===== src/rtl/neopixel_ctrl_arbiter.sv =====
// Two-requester write arbiter in front of a NeoPixel controller.
// Each requester owns a single-entry buffer; buffered writes are issued
// downstream one at a time with round-robin selection on ties. Writes
// aimed past the last pixel are rejected and counted in drop_count.
module neopixel_ctrl_arbiter #(
    parameter int C_PIXELS = 12,
    parameter int C_DROP_W = 8
) (
    input  logic                clock,
    input  logic                reset,
    input  logic                r0_write_en,
    input  logic [31:0]         r0_address,
    input  logic [31:0]         r0_write_data,
    output logic                r0_ready,
    input  logic                r1_write_en,
    input  logic [31:0]         r1_address,
    input  logic [31:0]         r1_write_data,
    output logic                r1_ready,
    output logic [31:0]         req_read_data,
    output logic                ctrl_clock,
    output logic                ctrl_reset,
    output logic                write_en,
    output logic [31:0]         address,
    output logic [31:0]         write_data,
    input  logic [31:0]         read_data,
    input  logic                ready,
    output logic [C_DROP_W-1:0] drop_count
);

    typedef enum logic {IDLE, WAIT} state_t;

    // Unsigned 32-bit limit for the address range check.
    localparam logic [31:0] PIX_LIM = 32'(C_PIXELS);

    state_t                state_q, state_d;
    logic [1:0]            buf_vld_q, buf_vld_d;
    logic [1:0][31:0]      buf_addr_q, buf_addr_d;
    logic [1:0][31:0]      buf_data_q, buf_data_d;
    logic                  last_grant_q, last_grant_d;
    logic                  write_en_q, write_en_d;
    logic [31:0]           address_q, address_d;
    logic [31:0]           write_data_q, write_data_d;
    logic [C_DROP_W-1:0]   drop_q, drop_d;

    logic [1:0]            req_we;
    logic [1:0][31:0]      req_addr;
    logic [1:0][31:0]      req_data;
    logic [1:0]            rej_n;
    logic                  sel;
    logic [C_DROP_W+1:0]   drop_sum;

    assign req_we   = {r1_write_en, r0_write_en};
    assign req_addr = {r1_address, r0_address};
    assign req_data = {r1_write_data, r0_write_data};

    assign r0_ready      = ~buf_vld_q[0];
    assign r1_ready      = ~buf_vld_q[1];
    assign req_read_data = read_data;
    assign ctrl_clock    = clock;
    assign ctrl_reset    = reset;
    assign write_en      = write_en_q;
    assign address       = address_q;
    assign write_data    = write_data_q;
    assign drop_count    = drop_q;

    // Next-state: buffer loads/rejects, arbitration and issue, drop counting.
    always_comb begin
        state_d      = state_q;
        buf_vld_d    = buf_vld_q;
        buf_addr_d   = buf_addr_q;
        buf_data_d   = buf_data_q;
        last_grant_d = last_grant_q;
        write_en_d   = 1'b0;
        address_d    = address_q;
        write_data_d = write_data_q;
        rej_n        = 2'd0;
        sel          = 1'b0;

        // A strobe is only considered while its buffer is empty; an empty
        // buffer can never be the one being issued, so load and clear of
        // the same buffer cannot collide.
        for (int i = 0; i < 2; i++) begin
            if (req_we[i] && !buf_vld_q[i]) begin
                if (req_addr[i] < PIX_LIM) begin
                    buf_vld_d[i]  = 1'b1;
                    buf_addr_d[i] = req_addr[i];
                    buf_data_d[i] = req_data[i];
                end else begin
                    rej_n = rej_n + 2'd1;
                end
            end
        end

        case (state_q)
            IDLE: begin
                if (ready && (buf_vld_q != 2'b00)) begin
                    sel            = (buf_vld_q == 2'b11) ? ~last_grant_q : buf_vld_q[1];
                    buf_vld_d[sel] = 1'b0;
                    write_en_d     = 1'b1;
                    address_d      = buf_addr_q[sel];
                    write_data_d   = buf_data_q[sel];
                    last_grant_d   = sel;
                    state_d        = WAIT;
                end
            end
            default: begin
                if (ready) begin
                    state_d = IDLE;
                end
            end
        endcase

        drop_sum = {2'b00, drop_q} + (C_DROP_W+2)'(rej_n);
        if (drop_sum[C_DROP_W+1:C_DROP_W] != 2'b00) begin
            drop_d = '1;
        end else begin
            drop_d = drop_sum[C_DROP_W-1:0];
        end
    end

    // State register; reset discards pending buffered writes and makes
    // requester 0 the winner of the first tie.
    always_ff @(posedge clock) begin
        if (reset) begin
            state_q      <= IDLE;
            buf_vld_q    <= 2'b00;
            buf_addr_q   <= '0;
            buf_data_q   <= '0;
            last_grant_q <= 1'b1;
            write_en_q   <= 1'b0;
            address_q    <= '0;
            write_data_q <= '0;
            drop_q       <= '0;
        end else begin
            state_q      <= state_d;
            buf_vld_q    <= buf_vld_d;
            buf_addr_q   <= buf_addr_d;
            buf_data_q   <= buf_data_d;
            last_grant_q <= last_grant_d;
            write_en_q   <= write_en_d;
            address_q    <= address_d;
            write_data_q <= write_data_d;
            drop_q       <= drop_d;
        end
    end

endmodule

===== config.mk =====
export PLATFORM = asap7
export DESIGN_NAME = neopixel_ctrl_arbiter
export DESIGN_NICKNAME = d
export VERILOG_FILES = /design/src/rtl/neopixel_ctrl_arbiter.sv
export SDC_FILE = /design/constraint.sdc
export NUM_CORES = 1
export LEC_CHECK = 0
export BUFFER_PORTS_ARGS = -buffer_cell BUFx4_ASAP7_75t_R
export CORE_MARGIN = 2.5
export CORE_UTILIZATION = 48
export CORNER = BC
export CTS_CLUSTER_DIAMETER = 8
export DETAILED_ROUTE_END_ITERATION = 10
export MAX_ROUTING_LAYER = M5
export PLACE_DENSITY = 0.88
export SYNTH_ARGS = -nofsm -noshare
export SYNTH_HDL_FRONTEND = slang
export SYNTH_SLANG_ARGS = --single-unit

===== constraint.sdc =====
# times in ps, capacitances in fF
create_clock -name clock -period 225 [get_ports clock]
set_input_delay 0 -clock clock [delete_from_list [all_inputs] [get_ports clock]]
set_output_delay 0 -clock clock [all_outputs]
set_load 2 [all_outputs]

===== asap7_excerpts/config.mk =====
# From asap7/config.mk (excerpt)
# A value set with ?= is a default, which the design's own settings replace.
export DONT_USE_CELLS          = *x1p*_ASAP7* *xp*_ASAP7*
export DONT_USE_CELLS          += SDF* ICG*
export IO_PLACER_H             ?= M4
export IO_PLACER_V             ?= M5
export PLACE_DENSITY ?= 0.60
export MIN_ROUTING_LAYER       ?= M2
export MIN_CLK_ROUTING_LAYER   ?= M4
export MAX_ROUTING_LAYER       ?= M7

===== asap7_excerpts/tech.lef =====
# From asap7/lef/asap7_tech_1x_201209.lef (excerpt)
LAYER M2
  TYPE ROUTING ;
  DIRECTION HORIZONTAL ;
  WIDTH 0.018 ;
  PITCH 0.045 0.036 ;
END M2
LAYER M3
  TYPE ROUTING ;
  DIRECTION VERTICAL ;
  PITCH 0.036 ;
  WIDTH 0.018 ;
END M3
LAYER M4
  TYPE ROUTING ;
  DIRECTION HORIZONTAL ;
  PITCH 0.048 ;
  WIDTH 0.024 ;
END M4
LAYER M5
  TYPE ROUTING ;
  DIRECTION VERTICAL ;
  PITCH 0.048 ;
  WIDTH 0.024 ;
END M5
LAYER M6
  TYPE ROUTING ;
  DIRECTION HORIZONTAL ;
  PITCH 0.064 ;
  WIDTH 0.032 ;
END M6
LAYER M7
  TYPE ROUTING ;
  DIRECTION VERTICAL ;
  PITCH 0.064 ;
  WIDTH 0.032 ;
  TYPE ROUTING ;
  DIRECTION VERTICAL ;
END M7
# From asap7/lef/asap7sc7p5t_28_R_1x_220121a.lef (excerpt)
SITE asap7sc7p5t
  CLASS CORE ;
  SIZE 0.054 BY 0.270 ;
END asap7sc7p5t

===== asap7_excerpts/setRC.tcl =====
# From asap7/setRC.tcl (excerpt)
# Resistance in kohm and capacitance in fF, per um of wire. Final timing uses extracted values instead.
set_layer_rc -layer M2 -resistance 4.62311E-02 -capacitance 1.84542E-01
set_layer_rc -layer M3 -resistance 3.63251E-02 -capacitance 1.53955E-01
set_layer_rc -layer M4 -resistance 2.03083E-02 -capacitance 1.89434E-01
set_layer_rc -layer M5 -resistance 1.93005E-02 -capacitance 1.71593E-01
set_layer_rc -layer M6 -resistance 1.18619E-02 -capacitance 1.76146E-01
set_layer_rc -layer M7 -resistance 1.25311E-02 -capacitance 1.47030E-01
set_wire_rc -signal -resistance 3.23151E-02 -capacitance 1.73323E-01
set_wire_rc -clock -resistance 5.13971E-02 -capacitance 1.44549E-01

===== asap7_excerpts/cells.lib =====
/* An excerpt, not the whole library; the values are those that the flow read. Cells: for some kinds
   of gate, the type with the most instances after synthesis (run 1). The tables are samples, cut to
   their first index points. All files have the units and conditions of the first. Other cells,
   attributes and tables are omitted. */
/* asap7/lib/NLDM/asap7sc7p5t_INVBUF_RVT_FF_nldm_220122.lib.gz */
library (asap7sc7p5t_INVBUF_RVT_FF_nldm_211120) {
  delay_model : table_lookup;
  capacitive_load_unit (1,ff);
  leakage_power_unit : "1pW";
  time_unit : "1ps";
  voltage_unit : "1V";
  input_threshold_pct_fall : 50;
  input_threshold_pct_rise : 50;
  nom_temperature : 0;
  nom_voltage : 0.77;
  output_threshold_pct_fall : 50;
  output_threshold_pct_rise : 50;
  slew_lower_threshold_pct_fall : 10;
  slew_lower_threshold_pct_rise : 10;
  slew_upper_threshold_pct_fall : 90;
  slew_upper_threshold_pct_rise : 90;
  operating_conditions (PVT_0P77V_0C) {
    process : 1;
    temperature : 0;
    voltage : 0.77;
  }
  cell (BUFx2_ASAP7_75t_R) {
    area : 0.0729;
    leakage_power () {
      value : 86.9786;
    }
    pin (Y) {
      direction : output;
      function : "A";
    }
    pin (A) {
      direction : input;
      capacitance : 0.577042;
    }
  }
}
/* asap7/lib/NLDM/asap7sc7p5t_SIMPLE_RVT_FF_nldm_211120.lib.gz */
library (asap7sc7p5t_SIMPLE_RVT_FF_nldm_250407) {
  power_lut_template (power_template_7x7) {
    variable_1 : input_transition_time;
    variable_2 : total_output_net_capacitance;
  }
  cell (NOR2x1_ASAP7_75t_R) {
    area : 0.08748;
    cell_leakage_power : 45.8729;
    leakage_power () {
      value : 45.8729;
    }
    pin (Y) {
      direction : output;
      function : "(!A * !B)";
      internal_power () {
        related_pin : "B";
        rise_power (power_template_7x7) {
          index_1 ("5, 10, 20");
          index_2 ("0.72, 1.44");
          values ( \
            "0.582777, 0.596245", \
            "0.567803, 0.578972", \
            "0.565157, 0.570824" \
          );
        }
      }
    }
    pin (A) {
      direction : input;
      capacitance : 1.08944;
    }
    pin (B) {
      direction : input;
      capacitance : 1.10419;
    }
  }
}
/* asap7/lib/NLDM/asap7sc7p5t_SEQ_RVT_FF_nldm_220123.lib */
library (asap7sc7p5t_SEQ_RVT_FF_nldm_220123) {
  power_lut_template (passive_power_template_7x1) {
    variable_1 : input_transition_time;
  }
  cell (DFFHQNx1_ASAP7_75t_R) {
    area : 0.2916;
    leakage_power () {
      value : 150.698;
    }
    pin (QN) {
      direction : output;
      function : "IQN";
    }
    pin (CLK) {
      direction : input;
      capacitance : 0.52201;
      internal_power () {
        when : "(!D * !QN)";
        fall_power (passive_power_template_7x1) {
          index_1 ("5, 10, 20");
          values ( \
            "0.729938, 0.724046, 0.718802" \
          );
        }
      }
    }
    pin (D) {
      direction : input;
      capacitance : 0.62135;
    }
    ff (IQN,IQNN) {
      clocked_on : "CLK";
      next_state : "!D";
    }
  }
}

-- Cells and area after synthesis (run 1), for the excerpt's cell types
- instances and area (cell ; number ; area (um^2)):
    DFFHQNx1 ; 205 ; 59.778
    NOR2x1 ; 82 ; 7.173
    BUFx2 ; 82 ; 5.978
    other types (23) ; 405 ; 43.857
    total ; 774 ; 116.786

==> results of run 1 <==
-- power groups by stage --
stage / Clock [mW] / Sequential, mW / Combinational, mW
after floorplan: 0.0113 / 1.43 / 0.0839
after global placement: 0.0160 / 1.43 / 0.156
after detailed placement: 0.0160 / 1.43 / 0.156
after CTS: 1.12 / 1.38 / 0.212
after global routing: 1.18 / 1.38 / 0.256
final: 1.13 / 1.38 / 0.249
-- repair_timing --
action | in CTS | in global routing
setup buffers | 0 | 0
resized for setup | 0 | 1
endpoints found under the hold margin | 145 | 102
endpoints found under the setup margin | 0 | 3
hold buffers | 217 | 87
-- cells in the mapped netlist (5+ instances only) --
library cell / number / area, um2
AND3x1: 5 / 0.437
AOI21x1: 7 / 0.816
BUFx2: 82 / 5.98
BUFx3: 7 / 0.612
DFFHQNx1: 205 / 59.8
INVx1: 82 / 3.59
NAND2x1: 77 / 6.74
NOR2x1: 82 / 7.17
NOR2x2: 40 / 5.83
OA211x2: 73 / 8.51
OA222x2: 64 / 11.2
OR4x1: 17 / 1.74
-- layer usage --
| layer | up-vias | routed length, um |
|---|---|---|
| M4 | 243 | 351 |
| M2 | 5071 | 1090 |
| M5 | 0 | 237 |
| M3 | 701 | 1760 |
| M7 | - | 0 |
| M1 | 3596 | - |
| M6 | 0 | 0 |
-- logic make-up (layout without fill, tap and decap cells) --
kind of cell / Yosys count / in the layout
flip-flops: 205 / 205
adder cells (fa/ha/maj): 1 / 1
AO/OA/AOI/OAI: 152 / 152
XOR/XNOR: 3 / 3
AND/OR/NAND/NOR: 237 / 237
buffers and inverters: 176 / 675
-- layout make-up --
type                       count  area share [%]
inverter                      82            2.16
tap                          114            2.00
sequential                   205            36.0
multi-input combinational    393            27.6
timing repair buffer         549            28.6
clock buffer                  44            3.59
-- sequential cells by signal (all words and copies together) (netlist names) --
name,flops
buf_vld_q,2
write_data,32
last_grant_q,1
drop_count,8
buf_addr_q,64
address,32
write_en,1
buf_data_q,64
state_q,1
-- critical path, cell delays in order (launching register included) --
cell and delay [ps]:
DFFHQNx1 40, AND3x1 22, INVx1 11, FAx1 22
INVx1 13, OR4x1 30, OR4x1 30, OR2x6 24
AOI21x1 8
-- cell usage in the layout, fill, tap and decap left out, types with 4 or more instances in the layout --
master,count
NOR2x1,82
BUFx2,316
OR5x1,4
BUFx4,212
BUFx8,22
OA222x2,64
BUFx4f,5
OA211x2,73
AOI21x1,7
NOR2x2,40
BUFx3,22
AND3x1,5
BUFx6f,15
DFFHQNx1,205
OR4x1,15
INVx1,82
NAND2x1,77
OR3x1,4
-- per-stage QoR --
step           power [mW]  setup TNS [ps]  setup WS (ps)
4_1_cts              2.72               0           7.79
3_3_place_gp         1.60           -60.5          -9.65
6_report             2.76               0           9.66
3_5_place_dp         1.60           -73.8          -11.3
2_1_floorplan        1.52            -113          -20.9
5_1_grt              2.82               0           2.15
-- path summary, 6_finish.rpt --
path	from	to	slack [ps]	cells after the start
max	buf_vld_q[1]	drop_count[3]	10	8
min	read_data[1]	req_read_data[1]	0.04	0
max reg2reg	buf_vld_q[1]	drop_count[3]	10	8
min reg2reg	buf_addr_q[41]	buf_addr_q[41]	37	1
==> impl_metrics.toml, run 1 <==
[timing]
grt_setup_unrepaired = "false"
max_freq_mhz = 4640
setup_viol = 0
period_share_pct = 95.7
fin_skew_ps = 5.90
slew_violations = 0
whs_ps = 0.0403
maxSlewHeadroom_pct = 49.0
min_period_ps = 215
hold_viol = 0
worstMarginPinSlew_ps = 163

[cts]
htree_levels = 1
clkLatencyLatePin_ps = 71
cts_root_buffer = "BUFx4"
cts_tree = "done"
cts_made_buffers = 24
clock_path_buffers = 3
path_clk_slew_ps = 12

[finish]
seq_area_um2 = 59.8
multiInputGateArea_um2 = 45.8
layout.nets = 1422
area_growth_pct = 42.0
drive_gt1_share_pct = 61.7
fin_area_um2 = 166
diodes = 0
instances_no_fill = 1387
final_util_pct = 69.3
nFillCells = 902

[synthesis]
ys_seq_elements = 205
synth_top_flop_cell = "DFFHQNx1"
syn_avg_cell_area_um2 = 0.151
synthCells = 774
synth_xor_area_share_pct = 0.412
netlist_area_um2 = 117
synth_compound_area_share_pct = 18.3
synth.distinct_cells = 26
async_flop_share_pct = 0
seq_area_frac_synth_pct = 51.2
synth_comb_area_leader = "simple AND/OR/NAND/NOR gates"
syn_nets = 940
synth_fa_ha_area_share_pct = 0.175
synth_simple_gate_area_share_pct = 20.2
ys_warn_count = 1

[placement]
hpwl_um = 2030
dp.cells = 1040
place_congestion = 0.553
placed_area_um2 = 138
io_buffers = 209

[setup_path]
crit_required_ps = 280
worstSetupPathType = "register to register"
endpoint_kind = "register"
start_kind = "register"
worstPathArrival_ps = 271
cp_max_fo = 5

[routing]
viasPerCell = 6.93
drtAntennaViolNets = 0
dr.pass1.iters = 4
drtIter0Drc = 216
drc = 0
wirelength_um = 3440
via_count = 9611
wire_per_inst_um = 2.48

[hold_path]
min_path_type = "input port to primary output"

[power]
ir_worst_vdd_v = 0.00851
pwr-share-clk_pct = 40.9
p_int_mw = 2.17
leakagePower_nw = 108
swShare_pct = 21.4
combPwrFrac_pct = 9.0
netSwitchingPower_mw = 0.591
powerDensity_nw_per_um2 = 16700
p_seq_share_pct = 50.1

[global_routing]
grt_pass1_vias = 8564
grt_max_degree = 72
busiest_layer = "M3"
grt_util_m4_pct = 3.15
use_m2_pct = 16.9
grt_usage_pct = 11.3
grt-ovfl-total = 0
grtUsagem3_pct = 18.7
grt_pass1_wl_um = 4800

[run_status]
status = "finished, final reports clean"

[floorplan]
die_w_um = 20.6
die_area_um2 = 424
start_util_pct = 48.8
rows = 57
fp.dieH_um = 20.6
core_region_area_um2 = 239
io_pins = 274

[flow_run]
cap_violations = 0
(Power assumes the default switching activity.)
==> inputs of run 2 (changes only) <==
--- a/config.mk
+++ b/config.mk
@@ -13,6 +13,7 @@
 export DETAILED_ROUTE_END_ITERATION = 10
 export MAX_ROUTING_LAYER = M5
 export PLACE_DENSITY = 0.88
+export RECOVER_POWER = 50
 export SYNTH_ARGS = -nofsm -noshare
 export SYNTH_HDL_FRONTEND = slang
 export SYNTH_SLANG_ARGS = --single-unit
==> impl_metrics.toml, run 2 (synthesis results as in run 1) <==
[run_status]
status = "finished with violations"
violations = "capacitance limit"

[setup_path]
worstSetupPathType = "register to register"
reg2reg_to = "buf_addr_q[3]"
r2r_setup_slack_ps = 5
rr_worst_depth = 7
reg2reg_from = "buf_vld_q[0]"
worstPathArrival_ps = 279
endpoint_kind = "register"
start_kind = "register"
crit_required_ps = 284
slowest_delay_ps = 50
crit_chain = "BUFx2 > NAND2x1 > OR4x1 > BUFx6f > NAND2x1 > OA211x2 > BUFx2"
cpLargestDelayFamily = "simple AND/OR/NAND/NOR gates"
critical_path_depth = 7
cp_max_fo = 20
cp_slowest_cell = "OR4x1"
path_buf_inv = 3

[power]
combPwrFrac_pct = 9.0
leakagePower_nw = 108
swShare_pct = 21.4
pwr-share-clk_pct = 40.9
p_seq_share_pct = 50.1
ir_worst_vdd_v = 0.00853
netSwitchingPower_mw = 0.590
p_int_mw = 2.17
powerDensity_nw_per_um2 = 16700
p_total_mw = 2.76

[flow_run]
cap_violations = 1

[timing]
period_share_pct = 97.8
worstMarginPinSlew_ps = 247
hold_viol = 0
setup_slack_ps = 4.95
grt_setup_unrepaired = "false"
setup_viol = 0
maxSlewHeadroom_pct = 22.8
min_period_ps = 220
max_freq_mhz = 4540
slew_violations = 0
fin_skew_ps = 6.00

[finish]
final_cell_mix = "BUFx2, BUFx4, DFFHQNx1"
diodes = 0
drive_gt1_share_pct = 61.5
mostFrequentLayoutCell = "BUFx2"
reg.largest.list = "buf_addr_q: 64 flops, buf_data_q: 64 flops"
layout.nets = 1422
nFillCells = 908
area_growth_pct = 41.8

[routing]
drtAntennaViolNets = 0
dr.pass1.iters = 4
drtIter0Drc = 247
wirelength_um = 3440
wire_per_inst_um = 2.48
via_count = 9607
viasPerCell = 6.93
drc = 0

[cts]
path_clk_slew_ps = 11
cts_root_buffer = "BUFx4"
cts_made_buffers = 24
htree_levels = 1
clock_path_buffers = 3
clkLatencyLatePin_ps = 71
cts_setup_buffers = 0
cts_tree = "done"

[hold_path]
min_path_type = "input port to primary output"
worst_hold_path.endpoint = "req_read_data[1]"
hp-start = "read_data[1]"
hold_depth = 0

[floorplan]
rows = 57
die_w_um = 20.6
die_area_um2 = 424
io_pins = 274
start_util_pct = 48.8
fp.dieH_um = 20.6
core_region_area_um2 = 239

[placement]
hpwl_um = 2030
place_congestion = 0.553
place_ws_ps = -11.3
io_buffers = 209

[global_routing]
grt-ovfl-total = 0
grt_pass1_wl_um = 4800
grt_max_degree = 72
grt_usage_pct = 11.3
grt_pass1_vias = 8564
-- run 2: worst register-to-register path: cells and delay by family (launching register included) --
family | cells | stage delay [ps]
AND/OR/NAND/NOR | 3 | 81
buffers and inverters | 3 | 69
flip-flops | 1 | 39
AO/OA/AOI/OAI | 1 | 21
-- run 2: worst max path at each step --
| stage | start | endpoint | slack (ps) |
|---|---|---|---|
| finish | buf_vld_q[0] | buf_addr_q[3] | 5 |
| global route | buf_vld_q[0] | buf_addr_q[3] | 0.09 |
| CTS | buf_vld_q[1] | drop_count[2] | 8 |
| detailed placement | r1_address[3] | drop_count[6] | -11 |
| global placement | r1_address[3] | drop_count[6] | -10 |
| floorplan | buf_vld_q[1] | drop_count[0] | -21 |
-- run 2: metrics by stage --
step | std cells | TNS (ps) | util, % | area, um2 | hold WS, ps
2_1_floorplan | 774 | -113 | - | 117 | 9.69
3_3_place_gp | 1040 | -60.5 | 57.6 | 138 | 0.0472
3_5_place_dp | 1040 | -73.8 | 57.6 | 138 | 0.0472
6_report | 1387 | 0 | 69.2 | 166 | 0.0403
4_1_cts | 1300 | 0 | 66.6 | 159 | -44.5
5_1_grt | 1387 | 0 | 69.2 | 166 | -0.206
-- run 2: metal layers --
| layer | global-route usage, % | vias up | wire [um] |
|---|---|---|---|
| M1 | - | 3596 | - |
| M2 | 16.9 | 5099 | 1090 |
| M3 | 18.7 | 668 | 1760 |
| M7 | - | - | 0 |
| M4 | 3.15 | 244 | 353 |
| M5 | 3.39 | 0 | 235 |
| M6 | - | 0 | 0 |
-- run 2: power by group through the flow --
stage	Clock (mW)	Combinational, mW	Sequential [mW]
after floorplan	0.0113	0.0839	1.43
after global placement	0.0160	0.156	1.43
after detailed placement	0.0160	0.156	1.43
after CTS	1.12	0.212	1.38
after global routing	1.18	0.255	1.38
final	1.13	0.247	1.38
-- run 2: what timing repair did --
item                                    4_1_cts  5_1_grt
hold buffers                                217       87
endpoints found under the setup margin        0        3
gates resized for setup                       0        1
endpoints found under the hold margin       145      102
-- run 2: cell type report --
type | count | area, um2 | share of cell area, %
Timing Repair Buffer | 549 | 47.2 | 28.5
Tap cell | 114 | 3.32 | 2.01
Clock buffer | 44 | 5.95 | 3.59
Inverter | 82 | 3.59 | 2.17
Sequential cell | 205 | 59.8 | 36.1
Multi-Input combinational cell | 393 | 45.7 | 27.6
